--- config.mk ---
export PLATFORM = asap7
export DESIGN_NAME = instr_fetch
export DESIGN_NICKNAME = d
export VERILOG_FILES = /design/src/rtl/ifetch_pkg.sv /design/src/rtl/instr_skid.sv /design/src/rtl/instr_fetch.sv
export SDC_FILE = /design/constraint.sdc
export NUM_CORES = 1
export LEC_CHECK = 0
export BUFFER_PORTS_ARGS = -buffer_cell BUFx3_ASAP7_75t_R
export CAP_MARGIN = 20
export CORE_UTILIZATION = 63
export CORNER = TC
export DETAILED_ROUTE_END_ITERATION = 7
export MAX_ROUTING_LAYER = M5
export PLACE_DENSITY = 0.84
export REMOVE_ABC_BUFFERS = 1
export SLEW_MARGIN = 20
export SYNTH_ARGS = -nofsm -noshare
export SYNTH_HDL_FRONTEND = slang
export SYNTH_SLANG_ARGS = --single-unit
--- constraint.sdc ---
# times in ps, capacitances in fF
create_clock -name clk -period 930 [get_ports clk]
set_clock_uncertainty 5 [all_clocks]
set_input_delay 186 -clock clk [delete_from_list [all_inputs] [get_ports clk]]
set_output_delay 186 -clock clk [all_outputs]
set_load 1 [all_outputs]
--- src/rtl/ifetch_pkg.sv ---
// Shared types, constants and the opcode length decode for the instruction fetch unit.
package ifetch_pkg;

  localparam logic [15:0] RESET_PC = 16'h0000;
  localparam int          EXT_BIT  = 7;

  typedef enum logic [2:0] {
    ST_OP   = 3'd0,
    ST_B1   = 3'd1,
    ST_B2   = 3'd2,
    ST_B3   = 3'd3,
    ST_HOLD = 3'd4
  } fetch_state_e;

  typedef struct packed {
    logic [7:0]  byte0;
    logic [7:0]  byte1;
    logic [7:0]  byte2;
    logic [7:0]  ext;
    logic [2:0]  len;
    logic [15:0] pc;
  } instr_t;

  localparam instr_t INSTR_RESET = '{byte0: 8'h00, byte1: 8'h00, byte2: 8'h00,
                                     ext: 8'h00, len: 3'd1, pc: RESET_PC};

  function automatic logic [2:0] instr_length(input logic [7:0] op);
    logic [2:0] len;
    if (op == 8'h00) begin
      len = 3'd1;
    end else if (op[EXT_BIT]) begin
      len = 3'd4;
    end else if (op[1:0] != 2'b00) begin
      len = 3'd3;
    end else begin
      len = 3'd2;
    end
    return len;
  endfunction

endpackage

--- src/rtl/instr_skid.sv ---
// One-entry holding register for a fully assembled instruction.
module instr_skid
  import ifetch_pkg::*;
(
  input  logic   clk,
  input  logic   rst,
  input  logic   flush,
  input  logic   load,
  input  logic   pop,
  input  instr_t din,
  output logic   valid,
  output instr_t dout
);

  logic   valid_r;
  instr_t data_r;

  // Entry capture and release; load wins because it never coincides with pop.
  always_ff @(posedge clk) begin
    if (rst || flush) begin
      valid_r <= 1'b0;
      data_r  <= INSTR_RESET;
    end else if (load) begin
      valid_r <= 1'b1;
      data_r  <= din;
    end else if (pop) begin
      valid_r <= 1'b0;
    end
  end

  assign valid = valid_r;
  assign dout  = data_r;

endmodule

--- src/rtl/instr_fetch.sv ---
// Byte-serial instruction fetch and assembly in front of the decoder.
// Optional feature: IFETCH_SKID_EN adds a holding register so fetch runs ahead of the decoder.
module instr_fetch
  import ifetch_pkg::*;
(
  input  logic        clk,
  input  logic        rst,
  output logic        mem_rd,
  output logic [15:0] mem_addr,
  input  logic        mem_valid,
  input  logic [7:0]  mem_rdata,
  output logic [7:0]  instr_byte0,
  output logic [7:0]  instr_byte1,
  output logic [7:0]  instr_byte2,
  output logic [7:0]  ext_instr_byte,
  output logic [2:0]  instr_len,
  output logic [15:0] instr_pc,
  output logic        instr_valid,
  input  logic        instr_ready,
  input  logic        redirect_valid,
  input  logic [15:0] redirect_pc
);

  fetch_state_e state_r, state_next_s;
  logic [15:0]  pc_r;
  logic         mem_rd_r, mem_rd_next_s;
  logic         instr_valid_r;
  instr_t       asm_r, new_instr_s, out_r, skid_q_s;
  logic         done_s, final_s, transfer_s;
  logic         skid_valid_s, skid_load_s, skid_pop_s, skid_valid_next_s;

`ifdef IFETCH_SKID_EN
  localparam fetch_state_e FINAL_STATE = ST_OP;
  assign skid_load_s = final_s & instr_valid_r & ~transfer_s;
`else
  localparam fetch_state_e FINAL_STATE = ST_HOLD;
  assign skid_load_s = 1'b0;
`endif

  assign done_s            = mem_rd_r & mem_valid;
  assign transfer_s        = instr_valid_r & instr_ready;
  assign skid_pop_s        = transfer_s & skid_valid_s;
  assign skid_valid_next_s = ~redirect_valid & (skid_load_s | (skid_valid_s & ~skid_pop_s));
  assign mem_rd_next_s     = (state_next_s != ST_HOLD) & ~skid_valid_next_s;

  // Merge the byte returned this cycle into the partially assembled instruction.
  always_comb begin
    new_instr_s = asm_r;
    case (state_r)
      ST_OP: begin
        new_instr_s.byte0 = mem_rdata;
        new_instr_s.byte1 = 8'h00;
        new_instr_s.byte2 = 8'h00;
        new_instr_s.ext   = 8'h00;
        new_instr_s.len   = instr_length(mem_rdata);
        new_instr_s.pc    = pc_r;
      end
      ST_B1:   new_instr_s.byte1 = mem_rdata;
      ST_B2:   new_instr_s.byte2 = mem_rdata;
      ST_B3:   new_instr_s.ext   = mem_rdata;
      default: new_instr_s       = asm_r;
    endcase
  end

  // Flag the completion that finishes the current instruction.
  always_comb begin
    case (state_r)
      ST_OP:   final_s = done_s & (new_instr_s.len == 3'd1);
      ST_B1:   final_s = done_s & (new_instr_s.len == 3'd2);
      ST_B2:   final_s = done_s & (new_instr_s.len == 3'd3);
      ST_B3:   final_s = done_s;
      default: final_s = 1'b0;
    endcase
  end

  // Next-state decode; a redirect always restarts at the opcode fetch.
  always_comb begin
    state_next_s = state_r;
    if (redirect_valid) begin
      state_next_s = ST_OP;
    end else begin
      case (state_r)
        ST_OP:   state_next_s = done_s ? (final_s ? FINAL_STATE : ST_B1) : ST_OP;
        ST_B1:   state_next_s = done_s ? (final_s ? FINAL_STATE : ST_B2) : ST_B1;
        ST_B2:   state_next_s = done_s ? (final_s ? FINAL_STATE : ST_B3) : ST_B2;
        ST_B3:   state_next_s = done_s ? FINAL_STATE : ST_B3;
        ST_HOLD: state_next_s = transfer_s ? ST_OP : ST_HOLD;
        default: state_next_s = ST_OP;
      endcase
    end
  end

  // FSM, fetch pointer, read request and assembly registers.
  always_ff @(posedge clk) begin
    if (rst) begin
      state_r  <= ST_OP;
      pc_r     <= RESET_PC;
      mem_rd_r <= 1'b0;
      asm_r    <= INSTR_RESET;
    end else if (redirect_valid) begin
      state_r  <= ST_OP;
      pc_r     <= redirect_pc;
      mem_rd_r <= 1'b1;
      asm_r    <= INSTR_RESET;
    end else begin
      state_r  <= state_next_s;
      mem_rd_r <= mem_rd_next_s;
      if (done_s) begin
        pc_r  <= pc_r + 16'd1;
        asm_r <= new_instr_s;
      end
    end
  end

  // Output stage: the holding register drains ahead of a freshly assembled instruction.
  always_ff @(posedge clk) begin
    if (rst) begin
      out_r         <= INSTR_RESET;
      instr_valid_r <= 1'b0;
    end else if (redirect_valid) begin
      instr_valid_r <= 1'b0;
    end else if (transfer_s) begin
      if (skid_valid_s) begin
        out_r         <= skid_q_s;
        instr_valid_r <= 1'b1;
      end else if (final_s) begin
        out_r         <= new_instr_s;
        instr_valid_r <= 1'b1;
      end else begin
        instr_valid_r <= 1'b0;
      end
    end else if (final_s && !instr_valid_r) begin
      out_r         <= new_instr_s;
      instr_valid_r <= 1'b1;
    end
  end

  instr_skid u_skid (
    .clk   (clk),
    .rst   (rst),
    .flush (redirect_valid),
    .load  (skid_load_s),
    .pop   (skid_pop_s),
    .din   (new_instr_s),
    .valid (skid_valid_s),
    .dout  (skid_q_s)
  );

  assign mem_rd         = mem_rd_r;
  assign mem_addr       = pc_r;
  assign instr_byte0    = out_r.byte0;
  assign instr_byte1    = out_r.byte1;
  assign instr_byte2    = out_r.byte2;
  assign ext_instr_byte = out_r.ext;
  assign instr_len      = out_r.len;
  assign instr_pc       = out_r.pc;
  assign instr_valid    = instr_valid_r;

endmodule
* Yosys cells after proc, flatten, opt, wreduce, memory -nomap -nowiden
Index checks and enable logic that the tools add are counted.
** Operators by class
- Add/sub/neg operators :: 1
- Equal/unequal tests :: 9
- Muxes and demuxes :: 28
- Bitwise logic cells :: 6
- Reduce and logical (&&, ||, !) cells :: 9
** Operators by type and width (number)
- two-way mux 51 bit :: 3
- one-hot mux 8 bit (2 select lines) :: 3
- two-way mux 3 bit :: 11
- two-way mux 16 bit :: 2
- two-way mux 19 bit :: 1
- adder 16 x 1 -> 16 bit, second input constant :: 1
- one-hot mux 3 bit (5 select lines) :: 1
- equality test 3 x 2 -> 1 bit, second input constant :: 4
- zero test 8 bit :: 1
- two-way mux 8 bit :: 1
- equality test 3 x 1 -> 1 bit, second input constant :: 2
- nonzero test 2 bit :: 3
- bitwise AND 1 bit :: 5
- two-way mux 1 bit :: 5
- one-hot mux 1 bit (4 select lines) :: 1
- equality test 3 bit, second input constant :: 1
- zero test 3 bit :: 1
- != test 3 bit, second input constant :: 1
- AND reduction 3 bit :: 1
- != test 2 bit, second input constant :: 1
- OR reduction 2 bit :: 1
- logical AND 1 bit :: 1
- zero test 1 bit :: 1
- inverter 1 bit :: 1
** Word-level totals
- Bits in registers :: 123
- Logic and storage cells :: 69

* Longest topological paths before layout
Gate-level depths: netlist of run 1.
- Depth in word-level cells :: 14
- Depth in mapped cells :: 9
- Mapped depth without buffers :: 6

* Hierarchy
Synthesis of run 1 repeated with hierarchy kept, for this count alone.
** Second synthesis, totals
- Cells, all modules :: 1117
- Area total of the unflattened synthesis :: 137.898 sq um
** By module, submodules not included
- instr_fetch :: instances 1, cells each 890, area an instance 107.644 sq um
- instr_skid :: instances 1, cells each 227, area an instance 30.254 sq um

* Worst setup path after synthesis of run 1
No wires, ideal clock.
- Kind :: input-to-reg
- Start point :: in mem_rdata[2]
- End point :: reg out_r (netlist bit ext_instr_byte[0])
- Library setup time :: 20.0 ps
- Arrival :: 418.1 ps
- Path slack :: 486.9 ps
- Stages :: 8
- Path buffers :: 2
- Path through :: OR4x1 -> OA21x2 -> OA211x2 -> AO21x1 -> BUFx3 -> NAND3x2 -> BUFx2 -> AO21x1
** On the way
- Cells in the longest elaborated chain, start to end :: 9
- Elaborated cells on any way between the ends :: 14
- Classes of those cells :: eq/ne (4); mux (3); bitwise (3); reduce/logical (4)
** Ends and longest elaborated chain
- from (decl) :: RTL line instr_fetch.sv:11 : input logic [7:0] mem_rdata,
- zero test 8 bit * :: RTL line ifetch_pkg.sv:29 : if (op == 8'h00) begin
- two-way mux 3 bit * :: RTL line ifetch_pkg.sv:29
- two-way mux 19 bit * :: RTL line instr_fetch.sv:49 : case (state_r)
- equality test 3 x 2 -> 1 bit, or another cell as far along :: RTL line instr_fetch.sv:70 : ST_B2: final_s = done_s & (new_instr_s.len == 3'd3);
- bitwise AND 1 bit, on equally long branches :: RTL line instr_fetch.sv:70, instr_fetch.sv:68, instr_fetch.sv:69
- one-hot mux 1 bit (4 select lines) * :: RTL line instr_fetch.sv:67 : case (state_r)
- logical AND 1 bit :: RTL line instr_fetch.sv:132 : end else if (final_s && !instr_valid_r) begin
- nonzero test 2 bit (no line)
- AND reduction 3 bit (no line) *
- to (signal assigned) :: RTL line instr_fetch.sv:124 : out_r <= skid_q_s;
- to (signal assigned) :: RTL line instr_fetch.sv:127 : out_r <= new_instr_s;
- to (signal assigned) :: RTL line instr_fetch.sv:133 : out_r <= new_instr_s;
- to (decl) :: RTL line instr_fetch.sv:28 : instr_t asm_r, new_instr_s, out_r, skid_q_s;
Mark *: on every way between the ends. The rest lies on a longest branch, timed or not.
A chain may end at the register's enable or synchronous reset.

* Worst setup path after layout of run 1
- Start point :: reg state_r[1]
- End point :: reg out_r (netlist bit instr_byte1[7])
** On the way
- Cells in the longest elaborated chain, start to end :: 8
- Elaborated cells on any way between the ends :: 20
- Classes of those cells :: eq/ne (7); mux (6); bitwise (3); reduce/logical (4)
** Ends and longest elaborated chain
- from (decl) :: RTL line instr_fetch.sv:24 : fetch_state_e state_r, state_next_s;
- from (signal assigned) :: RTL line instr_fetch.sv:106 : state_r <= state_next_s;
- zero test 3 bit :: RTL line instr_fetch.sv:49, instr_fetch.sv:67
- two-way mux 19 bit :: RTL line instr_fetch.sv:49
- equality test 3 x 2 -> 1 bit, or another cell as far along :: RTL line instr_fetch.sv:70
- bitwise AND 1 bit, on equally long branches :: RTL line instr_fetch.sv:70, instr_fetch.sv:68, instr_fetch.sv:69
- one-hot mux 1 bit (4 select lines) :: RTL line instr_fetch.sv:67
- logical AND 1 bit :: RTL line instr_fetch.sv:132
- nonzero test 2 bit (no line)
- AND reduction 3 bit (no line)
Several ways; a longest one is shown, not always the timed one. The select of a mux whose other input is x is not followed.

==> results.py, run 1 <==
metrics = {
    "sta": {
        "rsz0062_at_grt": "false",
        "hold_ws_ps": 53.3,
        "tns_ps": 0,
        "drv_slew": 0,
        "hold_violations": 0,
        "period_minus_slack_ps": 653,
        "slew_headroom_pct": 20.4,
        "fmax_mhz": 1530,
        "setup_violations": 0,
        "setup_ws_ps": 277,
        "fin_crit_sh_pct": 70.3,
        "worstMarginPinSlew_ps": 255,
    },
    "logic_synthesis": {
        "synth_area_leaders": "DFFHQNx1 38%, AOI211x1 6.7%, OA211x2 6.6%",
        "synth_flop_cell": "DFFHQNx1",
        "yosysMostFrequentCell": "DFFHQNx1",
        "ys_types": 31,
        "syn_inst": 742,
        "ys_ff_latch": 123,
        "synth_top_area_share_pct": 38.3,
        "yosysSeqAreaShare_pct": 38.3,
        "synthTopCellsByCount": "123 x DFFHQNx1, 106 x INVx1, 66 x AO21x1",
        "syn-cell-area_sq_um": 93.6,
        "synthArstFlopShare_pct": 0,
        "avgSynthCellArea_sq_um": 0.126,
        "synth_top_area_cell": "DFFHQNx1",
        "yosys_warnings": 1,
    },
    "global_routing": {
        "grt_pass1_wl_um": 3060,
        "grt_use_total_pct": 15.4,
        "grt_pass1_vias": 6394,
        "overflow": 0,
        "grt_max_degree": 57,
    },
    "power": {
        "combPwrFrac_pct": 11.9,
        "clkPwrFrac_pct": 43.0,
        "p_leak_uw": 0.0991,
        "p_sw_share_pct": 23.8,
        "switchingPower_uw": 87.2,
        "p_int_uw": 280,
        "power_density_mw_per_mm2": 3500,
        "seqPwrFrac_pct": 45.1,
        "irDropWorstVdd_uv": 1240,
    },
    "die": {
        "coreArea_sq_um": 144,
        "die_w_um": 14.2,
        "ios": 98,
        "rows": 44,
        "die_area_sq_um": 201,
        "die_h_um": 14.2,
        "initial_core_util_pct": 64.8,
    },
    "worst_setup_path": {
        "cp-start-kind": "flop",
        "critical-path-slowest-cell": "NAND3x2",
        "crit_buf_inv": 0,
        "criticalPathCategory": "flop to flop",
        "slowest_delay_ps": 148,
        "path_depth": 6,
        "reg2regPathDepth": 6,
        "crit_family": "simple AND/OR/NAND/NOR gates",
        "arrival_ps": 716,
        "crit_fanout": 56,
        "critPathCaptureType": "flop",
        "path_common_cell": "OA211x2",
        "path_cells": "AND3x1, NAND2x1, OA211x2, AO21x2, NAND3x2, OA211x2",
        "cp.required_ps": 992,
    },
    "flow_run": {
        "cap_violations": 0,
    },
    "placed_design": {
        "hpwl_um": 1250,
        "dpl_worst_slack_ps": 281,
        "gp_congestion": 0.583,
        "io_buffers": 97,
    },
    "clock_tree": {
        "htree_num_levels": 4,
        "tritoncts": "done",
        "cts_buffer_depth": 2,
        "cts_root_buf": "BUFx4",
        "cts_setup_buffers": 0,
        "clk_pin_slew_worst_paths_ps": 14,
        "clkSinkCount": 123,
        "cts.repair.resized": 0,
        "clock_latency_ps": 83,
        "cts_made_buffers": 17,
        "cts_hold_buffers": 0,
    },
    "route": {
        "vias_per_cell": 7.80,
        "avgRoutedWirePerCell_um": 2.11,
        "firstDrtPassIters": 6,
        "drc": 0,
        "routed_wl_um": 1890,
        "ant_nets": 0,
        "num_vias": 6986,
        "drt_iter0_markers": 226,
    },
    "min_path": {
        "holdPathStages": 1,
        "hp-class": "flop to flop",
    },
    "cells_and_area": {
        "final_net_count": 827,
        "fillCellCount": 762,
        "utilization_pct": 72.7,
        "diodes": 0,
        "drive_gt1_share_pct": 33.5,
        "syn2layout_area_growth_pct": 12.2,
    },
    "outcome": {
        "status": "complete, no violations",
    },
}
-- layout make-up --
cell class	instances	area, sq um	share of cell area (%)
Clock buffer	29	4.72	4.50
Inverter	106	4.64	4.42
Multi-Input combinational cell	449	48.2	45.9
Sequential cell	123	35.9	34.2
Tap cell	88	2.57	2.44
Timing Repair Buffer	101	8.95	8.53
-- worst paths after layout --
check                       from        endpoint  slack [ps]
hold reg to reg   instr_byte1[2]  instr_byte1[2]          53
setup reg to reg      state_r[1]  instr_byte1[7]         277
hold / removal    instr_byte1[2]  instr_byte1[2]          53
setup / recovery      state_r[1]  instr_byte1[7]         277
-- power groups by stage --
| stage | clock (uW) | combinational (uW) | sequential [uW] |
|---|---|---|---|
| 6_report | 158 | 43.5 | 166 |
| 5_1_grt | 164 | 45.5 | 165 |
| 4_1_cts | 158 | 43.4 | 166 |
| 3_5_place_dp | 0 | 43.0 | 170 |
| 3_3_place_gp | 0 | 42.1 | 170 |
| 2_1_floorplan | 0 | 30.0 | 169 |
-- state kept, by name, indices dropped and copies added, names as in the netlist, 3 cells and up --
| register | cells |
|---|---|
| asm_r | 51 |
| ext_instr_byte | 8 |
| instr_byte0 | 8 |
| instr_byte1 | 8 |
| instr_byte2 | 8 |
| instr_len | 3 |
| instr_pc | 16 |
| mem_addr | 16 |
| state_r | 3 |
-- metrics by stage --
stage	instances	total power (uW)	area, sq um
final	896	367	105
after global routing	896	375	105
after CTS	896	367	105
after detailed placement	867	213	100
after global placement	865	212	100
after floorplan	678	199	88.7
-- cells in the final DEF, fill, tap and decap left out, drive strengths merged, types with 22 or more instances in the layout --
master,netlist,final
AOI211,36,36
INV,106,106
NOR2,49,49
DFFHQN,123,123
OA21,22,22
NAND2,43,43
AND2,43,43
AO21,66,66
AND4,39,39
BUF,64,130
OA211,53,53
-- routing by layer --
layer  vias to the layer above  global-route usage (%)  wire [um]
M7                           -                       -          0
M6                           0                       -          0
M5                           0                    3.35         45
M4                          58                    3.35        192
M3                         494                    23.6        925
M2                        3765                    27.3        725
M1                        2669                       -          -
-- cell families after synthesis --
kind of cell    count (synthesis)  synth area share (%)
xor+xnor                       14                  2.42
flops                         123                  38.3
compound gates                208                  26.3
simple gates                  227                  22.8
buf+inv                       170                  10.1
No activity file was read; power rests on OpenSTA's default activity.
==> inputs of run 2 (changes only) <==
--- a/config.mk
+++ b/config.mk
@@ -7,11 +7,11 @@
 export LEC_CHECK = 0
 export BUFFER_PORTS_ARGS = -buffer_cell BUFx3_ASAP7_75t_R
 export CAP_MARGIN = 20
-export CORE_UTILIZATION = 63
+export CORE_UTILIZATION = 53
 export CORNER = TC
 export DETAILED_ROUTE_END_ITERATION = 7
 export MAX_ROUTING_LAYER = M5
-export PLACE_DENSITY = 0.84
+export PLACE_DENSITY = 0.76
 export REMOVE_ABC_BUFFERS = 1
 export SLEW_MARGIN = 20
 export SYNTH_ARGS = -nofsm -noshare
==> constraint.sdc (replaced) <==
# times in ps, capacitances in fF
create_clock -name clk -period 550 [get_ports clk]
set_clock_uncertainty 5 [all_clocks]
set_input_delay 110 -clock clk [delete_from_list [all_inputs] [get_ports clk]]
set_output_delay 110 -clock clk [all_outputs]
set_load 1 [all_outputs]
==> results.py, run 2 (synthesis results as in run 1) <==
metrics = {
    "sta": {
        "fin_crit_sh_pct": 80.0,
        "hold_violations": 0,
        "setup_violations": 0,
        "rsz0062_at_grt": "false",
        "worstMarginPinSlew_ps": 231,
        "slew_headroom_pct": 27.8,
        "period_minus_slack_ps": 440,
        "drv_slew": 0,
        "fmax_mhz": 2270,
    },
    "worst_setup_path": {
        "path_common_cell": "OA211x2",
        "critical-path-slowest-cell": "DFFHQNx1",
        "criticalPathCategory": "flop to flop",
        "crit_fanout": 29,
        "cp-start-kind": "flop",
        "arrival_ps": 505,
        "path_cells": "INVx1, OA211x2, OA211x2, AO21x2, NAND3x2, BUFx6f, AOI211x1",
        "cp.required_ps": 615,
        "slowest_delay_ps": 91,
        "critPathCaptureType": "flop",
    },
    "route": {
        "drt_iter0_markers": 243,
        "firstDrtPassIters": 4,
        "ant_nets": 0,
        "drt-m2-wl_um": 762,
        "num_vias": 6852,
        "drc": 0,
        "wl_m4_um": 207,
        "routed_wl_um": 1930,
        "avgRoutedWirePerCell_um": 2.12,
        "m3_length_um": 913,
        "vias_per_cell": 7.50,
    },
    "placed_design": {
        "dpl-instance-area_sq_um": 101,
        "hpwl_um": 1310,
        "gp_congestion": 0.610,
        "io_buffers": 97,
        "dp.cells": 882,
    },
    "clock_tree": {
        "cts_made_buffers": 17,
        "cts_setup_buffers": 0,
        "cts_hold_buffers": 0,
        "cts_buffer_depth": 2,
        "htree_num_levels": 4,
        "cts_root_buf": "BUFx4",
        "clkSinkCount": 123,
        "cts.repair.resized": 0,
        "clk_pin_slew_worst_paths_ps": 14,
        "tritoncts": "done",
        "clock_latency_ps": 83,
    },
    "flow_run": {
        "cap_violations": 0,
    },
    "power": {
        "p_leak_uw": 0.101,
        "power_density_mw_per_mm2": 6080,
        "irDropWorstVdd_uv": 1870,
        "power.total_uw": 647,
    },
    "cells_and_area": {
        "regMostFlops": "asm_r",
        "syn2layout_area_growth_pct": 13.6,
        "fin_area_sq_um": 106,
        "largest_register_ffs": 51,
        "final_net_count": 834,
        "drive_gt1_share_pct": 34.3,
        "fillCellCount": 904,
        "diodes": 0,
        "mostFrequentLayoutCells": "123 x DFFHQNx1, 107 x BUFx3, 106 x INVx1, 65 x AO21x1, 53 x OA211x2",
        "stdcell_count": 913,
        "layout_commonest_cell": "DFFHQNx1",
        "utilization_pct": 62.0,
    },
    "die": {
        "die_area_sq_um": 234,
        "coreArea_sq_um": 171,
        "die_w_um": 15.3,
        "rows": 48,
        "ios": 98,
        "die_h_um": 15.3,
        "initial_core_util_pct": 54.6,
    },
    "global_routing": {
        "grt_pass1_vias": 6507,
        "grt_max_degree": 56,
        "overflow": 0,
        "grt_use_total_pct": 13.4,
        "grt_pass1_wl_um": 3090,
    },
    "min_path": {
        "hp-class": "flop to flop",
    },
    "outcome": {
        "status": "complete, no violations",
    },
}
-- run 2: layer usage --
metal / vias up / GRT usage (%) / part of all wire [%]
M1: 2685 / - / -
M2: 3647 / 24.3 / 39
M3: 451 / 19.5 / 47
M4: 69 / 3.47 / 11
M5: 0 / 2.95 / 2.6
M6: 0 / - / 0
M7: - / - / 0
-- run 2: through the flow --
stage | setup TNS (ps) | setup WS [ps] | hold slack [ps]
CTS | 0 | 121 | 53.0
finish | 0 | 110 | 53.2
floorplan | -2565 | -71.5 | 50.8
global route | 0 | 100 | 49.8
global placement | 0 | 118 | 53.3
detailed placement | 0 | 113 | 53.4
-- run 2: critical path, delay by kind of cell (launching register included) --
| family | cells | cell delay (ps) |
|---|---|---|
| flops | 1 | 91 |
| buf+inv | 2 | 104 |
| simple gates | 1 | 61 |
| compound gates | 4 | 150 |
-- run 2: power by group --
part / switching (uW) / leakage (uW) / internal (uW)
combinational: 42.8 / 0.0665 / 31.7
clock: 107 / 0.00758 / 186
sequential: 5.13 / 0.0271 / 274
total: 155 / 0.101 / 492
-- run 2: cell type report --
cell class | instances | area [sq um] | area share, %
multi-input combinational | 449 | 48.2 | 45.4
sequential | 123 | 35.9 | 33.7
timing repair buffer | 108 | 9.51 | 8.94
clock buffer | 28 | 5.04 | 4.75
inverter | 106 | 4.64 | 4.36
tap | 96 | 2.80 | 2.63
clock inverter | 3 | 0.219 | 0.206
-- run 2: worst paths after layout --
path                   from              to  slack, ps  cells after the start
min          instr_byte1[3]  instr_byte1[3]         53                      1
max reg2reg      state_r[0]  instr_byte1[1]        110                      7
min reg2reg  instr_byte1[3]  instr_byte1[3]         53                      1
max              state_r[0]  instr_byte1[1]        110                      7
==> inputs of run 3 (changes only) <==
--- a/config.mk
+++ b/config.mk
@@ -5,13 +5,14 @@
 export SDC_FILE = /design/constraint.sdc
 export NUM_CORES = 1
 export LEC_CHECK = 0
+export ABC_AREA = 1
 export BUFFER_PORTS_ARGS = -buffer_cell BUFx3_ASAP7_75t_R
 export CAP_MARGIN = 20
-export CORE_UTILIZATION = 53
+export CORE_UTILIZATION = 59
 export CORNER = TC
 export DETAILED_ROUTE_END_ITERATION = 7
 export MAX_ROUTING_LAYER = M5
-export PLACE_DENSITY = 0.76
+export PLACE_DENSITY = 0.8
 export REMOVE_ABC_BUFFERS = 1
 export SLEW_MARGIN = 20
 export SYNTH_ARGS = -nofsm -noshare
==> constraint.sdc (replaced) <==
# times in ps, capacitances in fF
create_clock -name clk -period 420 [get_ports clk]
set_clock_uncertainty 5 [all_clocks]
set_input_delay 84 -clock clk [delete_from_list [all_inputs] [get_ports clk]]
set_output_delay 84 -clock clk [all_outputs]
set_load 1 [all_outputs]
==> results.py, run 3 <==
metrics = {
    "outcome": {
        "status": "complete, no violations",
    },
    "logic_synthesis": {
        "yosys_warnings": 1,
        "yosysSeqAreaShare_pct": 37.6,
        "synth_top_area_cell": "DFFHQNx1",
        "synth_flop_cell": "DFFHQNx1",
        "avgSynthCellArea_sq_um": 0.122,
        "ys_types": 22,
        "synth_area_leaders": "DFFHQNx1 38%, AOI21x1 11%, OAI21x1 7.3%",
        "synthArstFlopShare_pct": 0,
        "syn_inst": 781,
        "synthTopCellsByCount": "144 x INVx1, 123 x DFFHQNx1, 91 x AOI21x1",
        "yosysMostFrequentCell": "INVx1",
        "synth_top_area_share_pct": 37.6,
        "syn-cell-area_sq_um": 95.3,
        "ys_ff_latch": 123,
    },
    "clock_tree": {
        "cts_made_buffers": 17,
        "htree_num_levels": 4,
        "cts_buffer_depth": 2,
        "tritoncts": "done",
        "cts.repair.resized": 0,
        "clk_pin_slew_worst_paths_ps": 14,
        "clkSinkCount": 123,
        "cts_root_buf": "BUFx4",
        "clock_latency_ps": 86,
        "cts_setup_buffers": 0,
        "cts_hold_buffers": 0,
    },
    "route": {
        "drt-m2-wl_um": 690,
        "wl_m4_um": 184,
        "drc": 0,
        "avgRoutedWirePerCell_um": 1.93,
        "firstDrtPassIters": 4,
        "num_vias": 6863,
        "drt_iter0_markers": 143,
        "routed_wl_um": 1870,
        "ant_nets": 0,
        "m3_length_um": 943,
        "vias_per_cell": 7.08,
    },
    "power": {
        "p_leak_uw": 0.106,
        "irDropWorstVdd_uv": 3030,
        "power_density_mw_per_mm2": 8160,
        "power.total_uw": 906,
    },
    "die": {
        "die_w_um": 14.7,
        "initial_core_util_pct": 60.7,
        "die_area_sq_um": 216,
        "die_h_um": 14.7,
        "rows": 46,
        "coreArea_sq_um": 157,
        "ios": 98,
    },
    "placed_design": {
        "dpl_worst_slack_ps": 22.8,
        "gp_congestion": 0.603,
        "io_buffers": 97,
        "hpwl_um": 1350,
    },
    "sta": {
        "fmax_mhz": 2500,
        "hold_ws_ps": 15.3,
        "period_minus_slack_ps": 401,
        "worstMarginPinSlew_ps": 192,
        "drv_slew": 0,
        "hold_violations": 0,
        "rsz0062_at_grt": "false",
        "tns_ps": 0,
        "slew_headroom_pct": 40.0,
        "setup_violations": 0,
        "setup_ws_ps": 19.3,
        "fin_crit_sh_pct": 95.4,
    },
    "worst_setup_path": {
        "critPathCaptureType": "flop",
        "cp.required_ps": 491,
        "crit_fanout": 53,
        "critical-path-slowest-cell": "DFFHQNx1",
        "arrival_ps": 471,
        "slowest_delay_ps": 71,
        "path_cells": "NAND2x2, BUFx3, NOR2x1, NOR2x1, INVx1, NAND3x1, AOI21x1, AOI21x1, BUFx6f, AO21x1, AND2x2",
        "criticalPathCategory": "flop to flop",
        "cp-start-kind": "flop",
    },
    "global_routing": {
        "grt_use_total_pct": 14.2,
        "overflow": 0,
        "grt_pass1_vias": 6612,
        "grt_pass1_wl_um": 3050,
        "grt_max_degree": 54,
    },
    "cells_and_area": {
        "regMostFlops": "asm_r",
        "layout_commonest_cell": "INVx1",
        "largest_register_ffs": 51,
        "syn2layout_area_growth_pct": 16.5,
        "final_net_count": 894,
        "drive_gt1_share_pct": 26.5,
        "diodes": 0,
        "utilization_pct": 70.8,
        "mostFrequentLayoutCells": "142 x INVx1, 123 x DFFHQNx1, 113 x BUFx3, 91 x AOI21x1, 78 x AO21x1",
    },
    "min_path": {
        "hp-class": "primary input to flop",
    },
    "flow_run": {
        "cap_violations": 0,
    },
}
==> run 3: changes by cell type in the layout (fill, tap and decap cells not counted), sizes merged, moves of 12 or more <==
cell	delta
AND2	-36
AND4	-39
AND5	-12
AO21	+12
AOI21	+87
AOI211	-36
INV	+39
NAND2	+32
NOR2	-27
OA21	+14
OA211	-24
OAI21	+56
XNOR2	-14
==> run 3: where the power goes <==
group	internal, uW	switching, uW	leakage, uW	total, uW
registers	359	6.47	0.0271	366
logic	37.1	57.9	0.0698	95.1
clock network	298	147	0.00931	446
total	694	212	0.106	906
==> run 3: kinds of logic (layout without fill, tap and decap cells) <==
| logic type | count (synthesis) | after routing | synth area share, % |
|---|---|---|---|
| flip-flops | 123 | 123 | 37.6 |
| XOR/XNOR | 4 | 4 | 0.673 |
| AND/OR/NAND/NOR | 127 | 127 | 12.8 |
| AO/OA/AOI/OAI | 329 | 329 | 38.1 |
| buffers and inverters | 198 | 295 | 10.8 |
==> run 3: critical path: cells and delay by family, from the launching register on <==
kind,cells,cell delay [ps]
AND/OR/NAND/NOR,5,112
buffers and inverters,3,98
AO/OA/AOI/OAI,3,75
flip-flops,1,71
==> run 3: metal layers <==
| layer | part of all wire, % | GRT usage (%) |
|---|---|---|
| M6 | 0 | - |
| M2 | 37 | 23.5 |
| M3 | 50 | 22.4 |
| M7 | 0 | - |
| M5 | 2.7 | 3.04 |
| M4 | 9.9 | 4.13 |
==> run 3: worst paths after layout <==
kind	startpoint	end	slack, ps	depth (start not counted)
max reg2reg	state_r[2]	mem_rd	19	11
min	redirect_pc[4]	mem_addr[4]	15	3
min reg2reg	ext_instr_byte[1]	ext_instr_byte[1]	58	3
max	state_r[2]	mem_rd	19	11
==> run 3: final cells by class <==
class / instances / area, sq um
inverters: 144 / 6.33
clock inverters: 4 / 0.321
flip-flops and latches: 123 / 35.9
multi-input cells: 460 / 49.1
well taps: 92 / 2.68
fillers: 806 / 45.9
repair buffers: 119 / 10.8
clock buffers: 28 / 5.96
==> run 3: metrics by stage <==
stage,cells,area (sq um)
global placement,938,105
detailed placement,938,105
CTS,970,111
finish,970,111
global route,970,111
floorplan,727,91.3
